===== config.mk =====
export PLATFORM = ihp-sg13g2
export DESIGN_NAME = v810_intc
export DESIGN_NICKNAME = d
export VERILOG_FILES = /design/src/rtl/v810_intc_pkg.sv /design/src/rtl/v810_intc_prienc.sv /design/src/rtl/v810_intc.sv
export SDC_FILE = /design/constraint.sdc
export NUM_CORES = 1
export LEC_CHECK = 0
export BUFFER_PORTS_ARGS = -buffer_cell sg13g2_buf_2
export CAP_MARGIN = 5
export CORE_UTILIZATION = 52
export DETAILED_ROUTE_END_ITERATION = 7
export PLACE_DENSITY = 0.85
export SYNTH_ARGS = -nofsm -noshare
export SYNTH_HDL_FRONTEND = slang
export SYNTH_HIERARCHICAL = 1
export SYNTH_SLANG_ARGS = --single-unit

===== constraint.sdc =====
create_clock -name CLK -period 1.16 [get_ports CLK]
set_clock_uncertainty 0.15 [all_clocks]
set_input_delay 0.116 -clock CLK [delete_from_list [all_inputs] [get_ports CLK]]
set_output_delay 0.116 -clock CLK [all_outputs]
set_load 0.01 [all_outputs]

===== src/rtl/v810_intc_pkg.sv =====
// Shared types and register map for the V810 interrupt controller.
package v810_intc_pkg;

    // Word offsets within the register window (decoded from A[4:2] of the CPU address)
    localparam logic [2:0] REG_PEND = 3'd0;
    localparam logic [2:0] REG_MASK = 3'd1;
    localparam logic [2:0] REG_MODE = 3'd2;
    localparam logic [2:0] REG_STAT = 3'd3;
    localparam logic [2:0] REG_SWI  = 3'd4;

    typedef enum logic [1:0] {
        IDLE  = 2'd0,
        WAIT  = 2'd1,
        READY = 2'd2
    } bus_state_t;

    typedef logic [15:0] irq_vec_t;

endpackage


===== src/rtl/v810_intc_prienc.sv =====
// 16-to-4 priority encoder: index of the highest set bit plus an any-set flag.
module v810_intc_prienc
    import v810_intc_pkg::*;
(
    input  logic [15:0] vec,
    output logic [3:0]  lvl,
    output logic        any
);

    // Scan upward so the highest set index wins
    always_comb begin
        lvl = 4'd0;
        any = 1'b0;
        for (int i = 0; i < 16; i++) begin
            if (vec[i]) begin
                lvl = 4'(i);
                any = 1'b1;
            end
        end
    end

endmodule


===== src/rtl/v810_intc.sv =====
// V810 interrupt controller: bus responder with wait states, pending/mask/mode
// registers, registered INT/INTVn priority output and a stretched NMIn pulse.
module v810_intc #(
    parameter int WAIT      = 1,
    parameter int NMI_PULSE = 2
) (
    input  logic        CLK,
    input  logic        RES,
    input  logic        CE,
    input  logic        CS,
    input  logic [4:0]  A,
    input  logic [31:0] D_I,
    output logic [31:0] D_O,
    input  logic [3:0]  BEn,
    input  logic        MRQn,
    input  logic        RW,
    input  logic        BCYSTn,
    output logic        READYn,
    output logic        SZRQn,
    input  logic [15:0] IRQ,
    input  logic        NMI_SRC,
    output logic        INT,
    output logic [3:0]  INTVn,
    output logic        NMIn
);
    import v810_intc_pkg::*;

    // The WAIT parameter shadows the state name, so the state is referenced by package scope
    localparam logic [2:0] WAIT_LOAD = 3'(WAIT);
    localparam logic [3:0] NMI_LOAD  = 4'(NMI_PULSE);

    bus_state_t  state, state_nx;
    logic [2:0]  cnt, cnt_nx;
    logic        latch;
    logic        start;
    logic [2:0]  a_q;
    logic        rw_q;
    logic [1:0]  be_q;

    irq_vec_t    pend, mask, mode, irq_prev;
    irq_vec_t    wmask, wdata, pend_clr, pend_swi, eff;
    logic        wr_commit;
    logic [3:0]  lvl;
    logic        any;
    logic        int_q;
    logic [3:0]  intvn_q;
    logic [3:0]  nmi_cnt;
    logic        nmi_prev;
    logic [15:0] rdata;
    logic        unused_bits;

    // Registers are 16 bits wide, so upper data lanes and A[6:5] are don't-care
    assign unused_bits = ^{D_I[31:16], A[4:3], BEn[3:2]};

    assign start = ~BCYSTn & ~MRQn & CS;

    // Bus responder next state: a start is accepted from IDLE or from READY (back-to-back)
    always_comb begin
        state_nx = state;
        cnt_nx   = cnt;
        latch    = 1'b0;
        case (state)
            IDLE, READY: begin
                state_nx = IDLE;
                if (start) begin
                    latch = 1'b1;
                    if (WAIT == 0) begin
                        state_nx = READY;
                    end else begin
                        state_nx = v810_intc_pkg::WAIT;
                        cnt_nx   = WAIT_LOAD;
                    end
                end
            end
            v810_intc_pkg::WAIT: begin
                cnt_nx = cnt - 3'd1;
                if (cnt == 3'd1) state_nx = READY;
            end
            default: state_nx = IDLE;
        endcase
    end

    // Bus state register and the address/direction/byte-enable latch
    always_ff @(posedge CLK) begin
        if (RES) begin
            state <= IDLE;
            cnt   <= 3'd0;
            a_q   <= 3'd0;
            rw_q  <= 1'b1;
            be_q  <= 2'b11;
        end else if (CE) begin
            state <= state_nx;
            cnt   <= cnt_nx;
            if (latch) begin
                a_q  <= A[2:0];
                rw_q <= RW;
                be_q <= BEn[1:0];
            end
        end
    end

    // Read mux; offsets 5-7 and SWI read as zero
    always_comb begin
        rdata = 16'h0000;
        case (a_q)
            REG_PEND: rdata = pend;
            REG_MASK: rdata = mask;
            REG_MODE: rdata = mode;
            REG_STAT: rdata = {10'h000, (nmi_cnt != 4'd0), int_q, ~intvn_q};
            default:  rdata = 16'h0000;
        endcase
    end

    assign READYn = (state != READY);
    assign SZRQn  = 1'b1;
    assign D_O    = (state == READY && rw_q) ? {16'h0000, rdata} : 32'h0000_0000;

    // A write takes effect at the end of the READY cycle, restricted to enabled bytes
    assign wr_commit = (state == READY) & ~rw_q;
    assign wmask     = {{8{~be_q[1]}}, {8{~be_q[0]}}};
    assign wdata     = D_I[15:0] & wmask;
    assign pend_clr  = (wr_commit && a_q == REG_PEND) ? wdata : '0;
    assign pend_swi  = (wr_commit && a_q == REG_SWI)  ? wdata : '0;
    assign eff       = pend & mask;

    // Pending/mask/mode registers; in edge mode a new edge or SWI beats a same-cycle clear
    always_ff @(posedge CLK) begin
        if (RES) begin
            pend     <= '0;
            mask     <= '0;
            mode     <= '0;
            irq_prev <= '0;
        end else if (CE) begin
            irq_prev <= IRQ;
            pend     <= (~mode & IRQ)
                      | (mode & ((pend & ~pend_clr) | (IRQ & ~irq_prev) | pend_swi));
            if (wr_commit && a_q == REG_MASK) mask <= (mask & ~wmask) | wdata;
            if (wr_commit && a_q == REG_MODE) mode <= (mode & ~wmask) | wdata;
        end
    end

    v810_intc_prienc u_prienc (
        .vec (eff),
        .lvl (lvl),
        .any (any)
    );

    // Registered CPU interrupt level; INTVn is all-ones when nothing is enabled and pending
    always_ff @(posedge CLK) begin
        if (RES) begin
            int_q   <= 1'b0;
            intvn_q <= 4'hF;
        end else if (CE) begin
            int_q   <= any;
            intvn_q <= ~lvl;
        end
    end

    // NMI pulse stretcher; a fresh edge reloads the counter so NMIn stays low continuously
    always_ff @(posedge CLK) begin
        if (RES) begin
            nmi_cnt  <= 4'd0;
            nmi_prev <= 1'b0;
        end else if (CE) begin
            nmi_prev <= NMI_SRC;
            if (NMI_SRC && !nmi_prev) nmi_cnt <= NMI_LOAD;
            else if (nmi_cnt != 4'd0) nmi_cnt <= nmi_cnt - 4'd1;
        end
    end

    assign INT   = int_q;
    assign INTVn = intvn_q;
    assign NMIn  = (nmi_cnt == 4'd0);

endmodule

-- Word-level counts from Yosys, hierarchy flattened
Cells that the tools add are included.
- word-level logic and storage cells: 116
- register bits after elaboration: 85
- input bits: 65
- bitwise logic cells: 27
- add/subtract/negate cells: 2
- reduce and logical (&&, ||, !) cells: 20
- equal/unequal tests: 10
- muxes and demuxes: 44
- operator list (cell ; count):
    AND 16 bit ; 8
    OR 16 bit ; 5
    NOT 16 bit ; 4
    case mux 16 bit (4 select lines) ; 1
    2-to-1 mux 16 bit ; 3
    2-to-1 mux 4 bit ; 10
    2-to-1 mux 1 bit ; 20
    2-to-1 mux 3 bit ; 5
    AND reduction 2 bit ; 5
    NOT 4 bit ; 2
    == test 3 x 1 -> 1 bit (second input constant) ; 2
    == test 3 x 2 -> 1 bit (second input constant) ; 2
    logical AND 1 bit ; 6
    2-to-1 mux 2 bit ; 3
    inequality test 2 bit (second input constant) ; 3
    case mux 3 bit (2 select lines) ; 1
    NOT 1 bit ; 5
    zero test 4 bit ; 1
    case mux 2 bit (2 select lines) ; 1
    nonzero test 2 bit ; 2
    nonzero test 4 bit ; 1
    subtractor 4 x 1 -> 4 bit (second input constant) ; 1
    AND 1 bit ; 3
    == test 3 bit (second input constant) ; 1
    other kinds (8) ; 8

-- Depth between registers and ports, before layout
Gate-level depths: netlist of run 1.
- depth in word-level cells: 17
- mapped depth: 8
- mapped depth without buffers: 8

-- Modules after synthesis
The synthesis of run 1 kept the hierarchy.
- by module, submodules not included (module ; instances ; area an instance (um2) ; cells an instance ; seq. area each (um2)):
    v810_intc ; 1 ; 9370.8 ; 582 ; 4164.0
    v810_intc_prienc ; 1 ; 306.6 ; 30 ; 0.0

-- Worst setup path after synthesis of run 1
No wires, ideal clock.
- kind: reg-to-reg
- from: register a_q[0]
- to: register mask[0]
- arrival: 890 ps
- path slack: -2 ps
- data required time: 888 ps
- clock period less this slack: 1162 ps
- library setup time: 122 ps
- cell stages (with the launch flop): 7
- cell sequence: dfrbpq_1 -> buf_8 -> nor2b_1 -> nand2_1 -> nor4_2 -> buf_8 -> mux2_1
- longest elaborated chain between the ends: 3
- ends and longest elaborated chain (element ; line ; source):
    from (decl) ; v810_intc.sv:36 ; logic [2:0] a_q;
    from (signal assigned) ; v810_intc.sv:95 ; a_q <= A[2:0];
    == test 3 x 1 -> 1 bit ; v810_intc.sv:137 ; if (wr_commit && a_q == REG_MASK) mask <= (mask & ~wmask) | wdata;
    logical AND 1 bit ; v810_intc.sv:137 ;
    AND reduction 2 bit (no source line) ; - ;
    to (signal assigned) ; v810_intc.sv:137 ;
    to (decl) ; v810_intc.sv:40 ; irq_vec_t pend, mask, mode, irq_prev;
No other way between the ends.
A chain may end at the register's enable or synchronous reset.

-- Worst setup path in the final report of run 1
- from: register state[1]
- to: output port D_O[3]
- longest elaborated chain between the ends: 3
- ends and longest elaborated chain (element ; line ; source):
    from (decl) ; v810_intc.sv:32 ; bus_state_t state, state_nx;
    from (signal assigned) ; v810_intc.sv:92 ; state <= state_nx;
    == test 2 bit ; v810_intc.sv:116 ; assign D_O = (state == READY && rw_q) ? {16'h0000, rdata} : 32'h0000_0000;
    logical AND 1 bit ; v810_intc.sv:116 ;
    2-to-1 mux 16 bit ; v810_intc.sv:116 ;
    to (decl) ; v810_intc.sv:13 ; output logic [31:0] D_O,
No other way between the ends.

==> flow_results.xml, run 1 <==
<?xml version="1.0" encoding="UTF-8"?>
<metrics>
  <group name="outcome">
    <metric name="outcome" unit="">finished with violations</metric>
    <metric name="violations" unit="">max-fanout violations, negative setup slack</metric>
  </group>
  <group name="worst_setup_path">
    <metric name="critical_path_maximum_fanout" unit="">3</metric>
    <metric name="worstPathRequired" unit="ns">0.89</metric>
    <metric name="timing.critical_path.slowest_cell_delay" unit="ns">0.20</metric>
    <metric name="critical_path_arrival" unit="ns">1.27</metric>
    <metric name="worstSetupPathType" unit="">reg2out</metric>
    <metric name="critPathTopFamily" unit="">simple AND/OR/NAND/NOR gates</metric>
    <metric name="timing.critical_path.to_type" unit="">output pin</metric>
    <metric name="critical_path.cell_chain" unit="">nor2b_2 &gt; buf_2 &gt; nand2_2 &gt; or2_2 &gt; buf_8 &gt; nor2b_2 &gt; buf_2</metric>
    <metric name="worst_path_max_delay_cell" unit="">sg13g2_or2_2</metric>
    <metric name="worstPathBufferInverterCount" unit="">3</metric>
    <metric name="worstSetupStartpointType" unit="">register</metric>
  </group>
  <group name="logic_synthesis">
    <metric name="syn-cell-area" unit="um2">9680</metric>
    <metric name="post_synth_xor_area_fraction" unit="%">0.150</metric>
    <metric name="synthSimpleGateAreaFrac" unit="%">27.1</metric>
    <metric name="syn_avg_cell_area" unit="um2">15.8</metric>
    <metric name="synthTopCellsByArea" unit="">sg13g2_dfrbpq_1, sg13g2_mux2_1, sg13g2_nor2b_1</metric>
    <metric name="postSynth.topFlopCell" unit="">sg13g2_dfrbpq_1</metric>
    <metric name="yosys.area.top_type" unit="">sg13g2_dfrbpq_1</metric>
    <metric name="yosysWarningCount" unit="">4</metric>
    <metric name="syn-instance-count" unit="">612</metric>
    <metric name="netlist.area_leader.share" unit="%">43.0</metric>
    <metric name="synth_compound_area_share" unit="%">10.0</metric>
    <metric name="combinational_family_with_the_most_area_after_synthesis" unit="">simple AND/OR/NAND/NOR gates</metric>
    <metric name="ys_seq_area_share" unit="%">43.0</metric>
    <metric name="synth.area.mux_share" unit="%">12.6</metric>
    <metric name="number_of_library_cell_types_mapped_by_synthesis" unit="">36</metric>
    <metric name="synth-seq-cells" unit="">85</metric>
  </group>
  <group name="routing">
    <metric name="avgViaCountPerCell" unit="">5.96</metric>
    <metric name="initialDrtViolationCount" unit="">515</metric>
    <metric name="firstDrtPassIters" unit="">5</metric>
    <metric name="route.vias.total" unit="">5538</metric>
    <metric name="routedWlPerCell" unit="um">26.4</metric>
    <metric name="route.antenna.remaining_nets" unit="">0</metric>
    <metric name="drt_drc" unit="">0</metric>
    <metric name="finalWirelength" unit="um">24600</metric>
  </group>
  <group name="layout">
    <metric name="instances_no_fill" unit="">929</metric>
    <metric name="sequential_cell_area" unit="um2">4180</metric>
    <metric name="area_of_the_multi_input_gates" unit="um2">5010</metric>
    <metric name="num-fill-cells" unit="">746</metric>
    <metric name="layout.cells.most_common_list" unit="">sg13g2_buf_1, sg13g2_buf_2, sg13g2_tiehi</metric>
    <metric name="commonest_non_fill_non_tap_cell_in_the_layout" unit="">sg13g2_buf_1</metric>
    <metric name="finalNetCount" unit="">985</metric>
    <metric name="ant_diodes" unit="">0</metric>
    <metric name="drive_above_1_share" unit="%">22.4</metric>
    <metric name="area.growth.synth_to_final" unit="%">35.8</metric>
  </group>
  <group name="floorplan">
    <metric name="tap_cells" unit="">0</metric>
    <metric name="dieWidth" unit="um">171</metric>
    <metric name="die_height" unit="um">171</metric>
    <metric name="floorplan.core_area" unit="um2">18000</metric>
    <metric name="num_io_pins" unit="">105</metric>
    <metric name="die-area" unit="um2">29400</metric>
    <metric name="rows" unit="">35</metric>
    <metric name="initial_core_util" unit="%">53.9</metric>
  </group>
  <group name="sta">
    <metric name="final_hold_viol_count" unit="">0</metric>
    <metric name="post-route-min-period" unit="ns">1.54</metric>
    <metric name="worstMarginPinSlew" unit="ns">0.215</metric>
    <metric name="grt_setup_unrepaired" unit="">true</metric>
    <metric name="final-max-slew-violation-count" unit="">0</metric>
    <metric name="setup_viol" unit="">68</metric>
    <metric name="final.period_utilization" unit="%">133</metric>
    <metric name="fmax" unit="MHz">650</metric>
    <metric name="slew-limit-headroom" unit="%">91.4</metric>
    <metric name="fanout_violations" unit="">1</metric>
    <metric name="layout_setup_ws" unit="ns">-0.378</metric>
    <metric name="setup_total_negative_slack" unit="ns">-13.64</metric>
  </group>
  <group name="power_and_ir_drop">
    <metric name="p_int" unit="uW">5390</metric>
    <metric name="power.density_cell_area" unit="nW/um2">497</metric>
    <metric name="leakage_power" unit="uW">0.410</metric>
    <metric name="ir_drop" unit="V">0.0104</metric>
    <metric name="seqPwrFrac" unit="%">62.1</metric>
    <metric name="switching_power" unit="uW">1140</metric>
    <metric name="power.share.combinational" unit="%">9.2</metric>
    <metric name="netSwitchingFraction" unit="%">17.4</metric>
    <metric name="clkPwrFrac" unit="%">28.7</metric>
  </group>
  <group name="worst_hold_path">
    <metric name="holdCritPathClass" unit="">in2reg</metric>
  </group>
  <group name="clocking">
    <metric name="max-clock-path-buffers" unit="">2</metric>
    <metric name="cts_max_level" unit="">4</metric>
    <metric name="cts_buffers" unit="">17</metric>
    <metric name="tritoncts" unit="">done</metric>
    <metric name="numClockSinks" unit="">85</metric>
    <metric name="cts_root_buffer" unit="">sg13g2_buf_4</metric>
    <metric name="clkLatencyLatePin" unit="ns">0.34</metric>
    <metric name="path_clk_slew" unit="ns">0.03</metric>
  </group>
  <group name="global_route">
    <metric name="global_route_wire_length_before_repair" unit="um">34700</metric>
    <metric name="global_route.overflow_total" unit="">0</metric>
    <metric name="gr-usage-all-layers" unit="%">10.4</metric>
    <metric name="first_global_vias" unit="">5271</metric>
    <metric name="grt_max_degree" unit="">17</metric>
    <metric name="initial_antenna_violation_count" unit="">0</metric>
  </group>
  <group name="place">
    <metric name="dp.cells" unit="">832</metric>
    <metric name="total_half_perimeter_wirelength_after_legalization_and_detailed_placement" unit="um">16600</metric>
    <metric name="gp_congestion" unit="">0.517</metric>
    <metric name="port_buffers" unit="">67</metric>
  </group>
  <group name="flow_run">
    <metric name="number_of_max_cap_violations" unit="">0</metric>
  </group>
</metrics>
metrics by stage:
stage	util, %	worst slack (ns)	hold slack (ns)	instance area (um2)	total power, uW
floorplan	-	0.0129	0.0696	10400	4370
global placement	63.6	-0.0767	0.139	11400	4520
detailed placement	63.6	-0.129	0.145	11400	4540
CTS	71.4	-0.341	0.00260	12800	6480
global route	73.1	-0.445	0.0125	13100	6710
finish	73.1	-0.378	0.0222	13100	6530
final timing paths:
kind | start | end | slack (ns) | cells past startpoint
setup / recovery | state[1]$_SDFFE_PP0P_ | D_O[3] | -0.38 | 7
hold / removal | CS | state[0]$_SDFFE_PP0P_ | 0.02 | 5
setup reg to reg | a_q[1]$_SDFFE_PP0P_ | pend[8]$_SDFFE_PP0P_ | -0.24 | 6
hold reg to reg | irq_prev[11]$_SDFFE_PP0P_ | irq_prev[11]$_SDFFE_PP0P_ | 0.15 | 2
registers in the layout (all words and copies together), names as in the netlist, 2 cells and up:
name,cells
INTVn,4
a_q,3
be_q,2
cnt,3
irq_prev,16
mask,16
mode,16
nmi_cnt,4
pend,16
state,2
kinds of logic (layout without fill, tap and decap cells):
kind of cell	after synthesis	in the layout
muxes	63	63
and+or+nand+nor	293	293
other	2	102
DFF	85	85
xor gates and xnor gates	1	1
buffers and inverters	71	288
AOI/OAI and AO/OA	97	97
per-layer routing:
layer / part of all wire (%) / routed length [um] / track usage [%]
Metal2: 52 / 12700 / 28.3
Metal3: 38 / 9320 / 14.3
Metal4: 10 / 2510 / 0.699
Metal5: 0.061 / 15 / 0
worst reg2reg max path: stages (launching register included):
cell and delay [ns]:
sg13g2_dfrbpq_2 0.24, sg13g2_buf_1 0.11, sg13g2_nor2_1 0.17, sg13g2_buf_2 0.18
sg13g2_nand4_1 0.14, sg13g2_mux2_1 0.17, sg13g2_a21o_1 0.12
Yosys cell counts, types with 8 or more instances:
master and instances:
sg13g2_a21o_1 16, sg13g2_a21oi_1 49, sg13g2_a22oi_1 14, sg13g2_and2_1 19, sg13g2_buf_1 31, sg13g2_buf_2 15
sg13g2_dfrbpq_1 85, sg13g2_inv_1 10, sg13g2_mux2_1 52, sg13g2_mux2_2 8, sg13g2_nand2_1 81, sg13g2_nand3_1 22
sg13g2_nand4_1 12, sg13g2_nor2_1 35, sg13g2_nor2b_1 75, sg13g2_nor3_1 11, sg13g2_nor4_2 8, sg13g2_o21ai_1 17
power groups by stage:
stage / Sequential (uW) / Clock, uW / Combinational [uW]
after detailed placement: 4090 / 0 / 455
after CTS: 4050 / 1880 / 556
final: 4050 / 1870 / 603
after global routing: 4050 / 2000 / 653
after global placement: 4080 / 0 / 437
after floorplan: 4080 / 0 / 284
cell type report:
type	instances	area share [%]
Timing Repair Buffer	248	20.4
Tie cell	102	5.63
Multi-Input combinational cell	454	38.1
Clock buffer	17	2.98
Sequential cell	85	31.8
Inverter	12	0.539
Clock inverter	11	0.456
what timing repair did:
action | 4_1_cts | 5_1_grt
resized for setup | 35 | 40
endpoints found under the hold margin | 73 | 0
hold buffers | 43 | 0
pin swaps | 22 | 31
cloned | 0 | 0
endpoints found under the setup margin | 71 | 80
setup buffers | 11 | 20
No activity file was read; power rests on OpenSTA's default activity.
==> inputs of run 2 (changes only) <==
--- a/config.mk
+++ b/config.mk
@@ -8,6 +8,7 @@
 export BUFFER_PORTS_ARGS = -buffer_cell sg13g2_buf_2
 export CAP_MARGIN = 5
 export CORE_UTILIZATION = 52
+export CTS_BUF_LIST = sg13g2_buf_16
 export DETAILED_ROUTE_END_ITERATION = 7
 export PLACE_DENSITY = 0.85
 export SYNTH_ARGS = -nofsm -noshare
==> flow_results.xml, run 2 (synthesis gave the netlist of run 1 again) <==
<?xml version="1.0" encoding="UTF-8"?>
<metrics>
  <group name="outcome">
    <metric name="violations" unit="">max-fanout violations, negative setup slack</metric>
    <metric name="outcome" unit="">finished with violations</metric>
  </group>
  <group name="global_route">
    <metric name="initial_antenna_violation_count" unit="">0</metric>
    <metric name="gr-usage-all-layers" unit="%">10.5</metric>
    <metric name="grt_max_degree" unit="">17</metric>
    <metric name="global_route_wire_length_before_repair" unit="um">35000</metric>
    <metric name="global_route.overflow_total" unit="">0</metric>
    <metric name="first_global_vias" unit="">5187</metric>
  </group>
  <group name="floorplan">
    <metric name="tap_cells" unit="">0</metric>
    <metric name="floorplan.core_area" unit="um2">18000</metric>
    <metric name="initial_core_util" unit="%">53.9</metric>
    <metric name="rows" unit="">35</metric>
    <metric name="die-area" unit="um2">29400</metric>
    <metric name="dieWidth" unit="um">171</metric>
    <metric name="num_io_pins" unit="">105</metric>
    <metric name="die_height" unit="um">171</metric>
  </group>
  <group name="power_and_ir_drop">
    <metric name="power.density_cell_area" unit="nW/um2">592</metric>
    <metric name="leakage_power" unit="uW">0.416</metric>
    <metric name="ir_drop" unit="V">0.0301</metric>
  </group>
  <group name="worst_setup_path">
    <metric name="worstPathRequired" unit="ns">0.89</metric>
    <metric name="ff2ff_setup_slack" unit="ns">-0.21</metric>
    <metric name="worstSetupPathType" unit="">reg2out</metric>
    <metric name="r2r_cells" unit="">8</metric>
    <metric name="critical_path_arrival" unit="ns">1.13</metric>
    <metric name="worstSetupStartpointType" unit="">register</metric>
    <metric name="critical_path_maximum_fanout" unit="">5</metric>
    <metric name="timing.critical_path.to_type" unit="">output pin</metric>
  </group>
  <group name="worst_hold_path">
    <metric name="holdCritPathClass" unit="">in2reg</metric>
    <metric name="worst_hold_path.num_cells" unit="">3</metric>
  </group>
  <group name="place">
    <metric name="gp_congestion" unit="">0.517</metric>
    <metric name="pre_cts_setup_slack" unit="ns">-0.129</metric>
    <metric name="total_half_perimeter_wirelength_after_legalization_and_detailed_placement" unit="um">16600</metric>
    <metric name="dp.cells" unit="">832</metric>
    <metric name="placedInstanceArea" unit="um2">11400</metric>
    <metric name="port_buffers" unit="">67</metric>
  </group>
  <group name="routing">
    <metric name="firstDrtPassIters" unit="">6</metric>
    <metric name="drt_drc" unit="">0</metric>
    <metric name="avgViaCountPerCell" unit="">5.95</metric>
    <metric name="initialDrtViolationCount" unit="">546</metric>
    <metric name="finalWirelength" unit="um">23100</metric>
    <metric name="route.vias.total" unit="">5355</metric>
    <metric name="route.antenna.remaining_nets" unit="">0</metric>
    <metric name="routedWlPerCell" unit="um">25.6</metric>
  </group>
  <group name="sta">
    <metric name="layout_setup_ws" unit="ns">-0.236</metric>
    <metric name="final-max-slew-violation-count" unit="">0</metric>
    <metric name="hold-worst-slack" unit="ns">0.0186</metric>
    <metric name="fanout_violations" unit="">1</metric>
    <metric name="setup_viol" unit="">67</metric>
    <metric name="final.period_utilization" unit="%">120</metric>
    <metric name="post-route-min-period" unit="ns">1.40</metric>
    <metric name="worstMarginPinSlew" unit="ns">0.209</metric>
    <metric name="final_hold_viol_count" unit="">0</metric>
    <metric name="fmax" unit="MHz">716</metric>
    <metric name="grt_setup_unrepaired" unit="">true</metric>
    <metric name="slew-limit-headroom" unit="%">91.7</metric>
  </group>
  <group name="layout">
    <metric name="commonest_non_fill_non_tap_cell_in_the_layout" unit="">sg13g2_buf_2</metric>
    <metric name="instances_no_fill" unit="">900</metric>
    <metric name="num-fill-cells" unit="">755</metric>
    <metric name="area.growth.synth_to_final" unit="%">34.8</metric>
    <metric name="drive_above_1_share" unit="%">21.9</metric>
    <metric name="finalInstanceArea" unit="um2">13000</metric>
    <metric name="finalNetCount" unit="">956</metric>
    <metric name="final_core_utilization" unit="%">72.6</metric>
    <metric name="layout.cells.most_common_list" unit="">sg13g2_buf_2, sg13g2_tiehi, sg13g2_buf_1</metric>
    <metric name="ant_diodes" unit="">0</metric>
  </group>
  <group name="flow_run">
    <metric name="number_of_max_cap_violations" unit="">0</metric>
  </group>
  <group name="clocking">
    <metric name="cts_max_level" unit="">4</metric>
    <metric name="path_clk_slew" unit="ns">0.02</metric>
    <metric name="tritoncts" unit="">done</metric>
    <metric name="numClockSinks" unit="">85</metric>
    <metric name="cts_buffers" unit="">17</metric>
    <metric name="clkLatencyLatePin" unit="ns">0.21</metric>
    <metric name="max-clock-path-buffers" unit="">2</metric>
    <metric name="cts_root_buffer" unit="">sg13g2_buf_16</metric>
  </group>
</metrics>
## run 2: cell count changes in the layout (fill, tap and decap cells not counted), sizes merged
cell,change
buf,-8
dlygate4sd3,-21
## run 2: path summary, 6_finish.rpt
path                             start                         to
max              state[1]$_SDFFE_PP0P_                     D_O[7]
min                             BEn[0]       be_q[0]$_SDFFE_PP1P_
min reg2reg  irq_prev[11]$_SDFFE_PP0P_  irq_prev[11]$_SDFFE_PP0P_
max reg2reg      state[1]$_SDFFE_PP0P_       mode[7]$_SDFFE_PP0P_
## run 2: power by group
group	total, uW	internal [uW]	switching (uW)
sequential	4060	4030	33.3
clock	3120	2140	980
combinational	541	254	287
## run 2: final cells by class
cell class | instances | area (um2) | area share, %
multi-input combinational | 454 | 4990 | 38.2
sequential | 85 | 4180 | 32.0
timing repair buffer | 219 | 2240 | 17.1
clock buffer | 17 | 771 | 5.91
tie | 102 | 740 | 5.68
inverter | 12 | 70.8 | 0.542
clock inverter | 11 | 59.9 | 0.459
## run 2: metal layers
| metal | global-route usage, % | routed length, um |
|---|---|---|
| Metal5 | 0 | 23 |
| Metal3 | 14.7 | 8950 |
| Metal4 | 0.512 | 1880 |
| Metal2 | 28.6 | 12200 |
## run 2: critical path, cell delays in order (launching register included)
cell and delay (ns):
sg13g2_dfrbpq_2 0.18, sg13g2_nor2b_2 0.13, sg13g2_buf_2 0.11, sg13g2_nand2_2 0.06
sg13g2_or2_2 0.18, sg13g2_buf_8 0.11, sg13g2_nor2_2 0.06, sg13g2_buf_2 0.09
## run 2: what timing repair did
| item | in CTS | in global routing |
|---|---|---|
| endpoints found under the hold margin | 22 | 0 |
| pin swaps | 27 | 30 |
| gates resized for setup | 36 | 26 |
| setup buffers | 10 | 14 |
| hold buffers | 22 | 0 |
| endpoints found under the setup margin | 70 | 79 |
## run 2: per-stage QoR
step | total power (uW) | TNS (ns)
2_1_floorplan | 4370 | 0
3_3_place_gp | 4520 | -1.37
3_5_place_dp | 4540 | -3.17
4_1_cts | 7710 | -5.95
5_1_grt | 7920 | -13.31
6_report | 7720 | -10.54
==> inputs of run 3 (changes only) <==
--- a/config.mk
+++ b/config.mk
@@ -7,6 +7,7 @@
 export LEC_CHECK = 0
 export BUFFER_PORTS_ARGS = -buffer_cell sg13g2_buf_2
 export CAP_MARGIN = 5
+export CORE_MARGIN = 22
 export CORE_UTILIZATION = 52
 export CTS_BUF_LIST = sg13g2_buf_16
 export DETAILED_ROUTE_END_ITERATION = 7
==> flow_results.xml, run 3 (synthesis gave the netlist of run 1 again) <==
<?xml version="1.0" encoding="UTF-8"?>
<metrics>
  <group name="outcome">
    <metric name="outcome" unit="">finished with violations</metric>
    <metric name="violations" unit="">max-fanout violations, negative setup slack</metric>
  </group>
  <group name="layout">
    <metric name="final_core_utilization" unit="%">74.2</metric>
    <metric name="drive_above_1_share" unit="%">22.6</metric>
    <metric name="instances_no_fill" unit="">897</metric>
    <metric name="num-fill-cells" unit="">721</metric>
    <metric name="area_of_the_multi_input_gates" unit="um2">4980</metric>
    <metric name="sequential_cell_area" unit="um2">4180</metric>
    <metric name="finalNetCount" unit="">953</metric>
    <metric name="area.growth.synth_to_final" unit="%">38.2</metric>
    <metric name="ant_diodes" unit="">0</metric>
    <metric name="commonest_non_fill_non_tap_cell_in_the_layout" unit="">sg13g2_tiehi</metric>
    <metric name="layout.cells.most_common_list" unit="">sg13g2_tiehi, sg13g2_buf_2, sg13g2_nand2_1</metric>
  </group>
  <group name="sta">
    <metric name="fanout_violations" unit="">1</metric>
    <metric name="slew-limit-headroom" unit="%">90.2</metric>
    <metric name="layout_setup_ws" unit="ns">-0.222</metric>
    <metric name="post-route-min-period" unit="ns">1.38</metric>
    <metric name="setup_total_negative_slack" unit="ns">-9.82</metric>
    <metric name="final-max-slew-violation-count" unit="">0</metric>
    <metric name="worstMarginPinSlew" unit="ns">0.247</metric>
    <metric name="final.period_utilization" unit="%">119</metric>
    <metric name="hold-worst-slack" unit="ns">0.0372</metric>
    <metric name="fmax" unit="MHz">723</metric>
    <metric name="setup_viol" unit="">70</metric>
    <metric name="grt_setup_unrepaired" unit="">true</metric>
    <metric name="final_hold_viol_count" unit="">0</metric>
  </group>
  <group name="routing">
    <metric name="drt_drc" unit="">0</metric>
    <metric name="route.vias.total" unit="">5445</metric>
    <metric name="finalWirelength" unit="um">25500</metric>
    <metric name="initialDrtViolationCount" unit="">405</metric>
    <metric name="routedWlPerCell" unit="um">28.4</metric>
    <metric name="avgViaCountPerCell" unit="">6.07</metric>
    <metric name="route.antenna.remaining_nets" unit="">0</metric>
    <metric name="firstDrtPassIters" unit="">4</metric>
  </group>
  <group name="worst_hold_path">
    <metric name="whs_endpoint" unit="">pend[9]$_SDFFE_PP0P_</metric>
    <metric name="hold_path_startpoint" unit="">D_I[9]</metric>
    <metric name="worst_hold_path.num_cells" unit="">3</metric>
    <metric name="holdCritPathClass" unit="">in2reg</metric>
  </group>
  <group name="global_route">
    <metric name="grt_max_degree" unit="">17</metric>
    <metric name="first_global_vias" unit="">5122</metric>
    <metric name="global_route_wire_length_before_repair" unit="um">35000</metric>
    <metric name="global_route.overflow_total" unit="">0</metric>
    <metric name="initial_antenna_violation_count" unit="">0</metric>
    <metric name="gr-usage-all-layers" unit="%">9.27</metric>
  </group>
  <group name="clocking">
    <metric name="tritoncts" unit="">done</metric>
    <metric name="cts_max_level" unit="">4</metric>
    <metric name="clkLatencyLatePin" unit="ns">0.22</metric>
    <metric name="max-clock-path-buffers" unit="">2</metric>
    <metric name="cts_buffers" unit="">17</metric>
    <metric name="cts_root_buffer" unit="">sg13g2_buf_16</metric>
    <metric name="numClockSinks" unit="">85</metric>
    <metric name="path_clk_slew" unit="ns">0.03</metric>
  </group>
  <group name="worst_setup_path">
    <metric name="worstPathRequired" unit="ns">1.10</metric>
    <metric name="worst_r2r_endpoint" unit="">mode[9]$_SDFFE_PP0P_</metric>
    <metric name="timing.critical_path.from" unit="">state[1]$_SDFFE_PP0P_</metric>
    <metric name="worstSetupStartpointType" unit="">register</metric>
    <metric name="critical_path_maximum_fanout" unit="">5</metric>
    <metric name="worstSetupPathType" unit="">reg2reg</metric>
    <metric name="critical_path_arrival" unit="ns">1.32</metric>
    <metric name="r2r_cells" unit="">7</metric>
    <metric name="r2r_start" unit="">state[1]$_SDFFE_PP0P_</metric>
    <metric name="ff2ff_setup_slack" unit="ns">-0.22</metric>
    <metric name="timing.critical_path.to_type" unit="">register</metric>
  </group>
  <group name="floorplan">
    <metric name="dieWidth" unit="um">180</metric>
    <metric name="die-area" unit="um2">32600</metric>
    <metric name="rows" unit="">35</metric>
    <metric name="die_height" unit="um">180</metric>
    <metric name="initial_core_util" unit="%">53.7</metric>
    <metric name="floorplan.core_area" unit="um2">18000</metric>
    <metric name="tap_cells" unit="">0</metric>
    <metric name="num_io_pins" unit="">105</metric>
  </group>
  <group name="power_and_ir_drop">
    <metric name="leakage_power" unit="uW">0.414</metric>
    <metric name="power.density_cell_area" unit="nW/um2">581</metric>
    <metric name="ir_drop" unit="V">0.0136</metric>
  </group>
  <group name="place">
    <metric name="gp_congestion" unit="">0.530</metric>
    <metric name="port_buffers" unit="">67</metric>
    <metric name="pre_cts_setup_slack" unit="ns">-0.123</metric>
    <metric name="dp.cells" unit="">823</metric>
    <metric name="total_half_perimeter_wirelength_after_legalization_and_detailed_placement" unit="um">17100</metric>
  </group>
  <group name="flow_run">
    <metric name="number_of_max_cap_violations" unit="">0</metric>
  </group>
</metrics>
[run 3: cell types whose count changed in the layout (fill, tap and decap cells not counted), moves of 3 or more]
cell                  change
sg13g2_buf_16             +3
sg13g2_buf_1             -13
sg13g2_nor2_2             +4
sg13g2_nor2_1             -4
sg13g2_buf_2             -10
sg13g2_buf_8             +14
sg13g2_dlygate4sd3_1      +5
[run 3: through the flow]
| step | area [um2] | power [uW] |
|---|---|---|
| 6_report | 13400 | 7770 |
| 4_1_cts | 12900 | 7710 |
| 3_5_place_dp | 11400 | 4540 |
| 5_1_grt | 13400 | 7960 |
| 2_1_floorplan | 10400 | 4370 |
| 3_3_place_gp | 11400 | 4520 |
[run 3: how the worst max path moves through the flow]
stage / endpoint / slack [ns]
2_1_floorplan: mode[10]$_SDFFE_PP0P_ / 0.01
3_3_place_gp: pend[4]$_SDFFE_PP0P_ / -0.06
3_5_place_dp: D_O[8] / -0.12
4_1_cts: D_O[8] / -0.20
5_1_grt: mode[9]$_SDFFE_PP0P_ / -0.27
6_report: mode[9]$_SDFFE_PP0P_ / -0.22
[run 3: cell type report]
type,instances,share of cell area (%)
tie cells,102,5.53
flip-flops and latches,85,31.2
clock inverters,11,0.448
multi-input cells,454,37.2
repair buffers,216,19.2
inverters,12,0.610
clock buffers,17,5.76
[run 3: power by group]
| group | switching, uW | internal (uW) |
|---|---|---|
| Sequential | 34.5 | 4030 |
| Clock | 986 | 2140 |
| Combinational | 303 | 276 |
[run 3: worst max-delay path: stages (launching register included)]
cell and delay (ns):
sg13g2_dfrbpq_1 0.18, sg13g2_nor2b_2 0.13, sg13g2_buf_2 0.10, sg13g2_buf_8 0.08, sg13g2_nand3_1 0.13, sg13g2_or3_2 0.23
sg13g2_buf_4 0.11, sg13g2_mux2_2 0.15
[run 3: metal layers]
| layer | track usage, % | wire, um |
|---|---|---|
| Metal5 | 0 | 31 |
| Metal4 | 0.397 | 2540 |
| Metal3 | 13.2 | 9650 |
| Metal2 | 24.9 | 13300 |
[run 3: timing repair]
item / 4_1_cts / 5_1_grt
gates resized for setup: 43 / 51
setup endpoints to repair: 71 / 75
hold buffers: 25 / 2
setup buffers: 9 / 17
pin swaps: 22 / 59
endpoints found under the hold margin: 26 / 3
gates cloned: 0 / 0
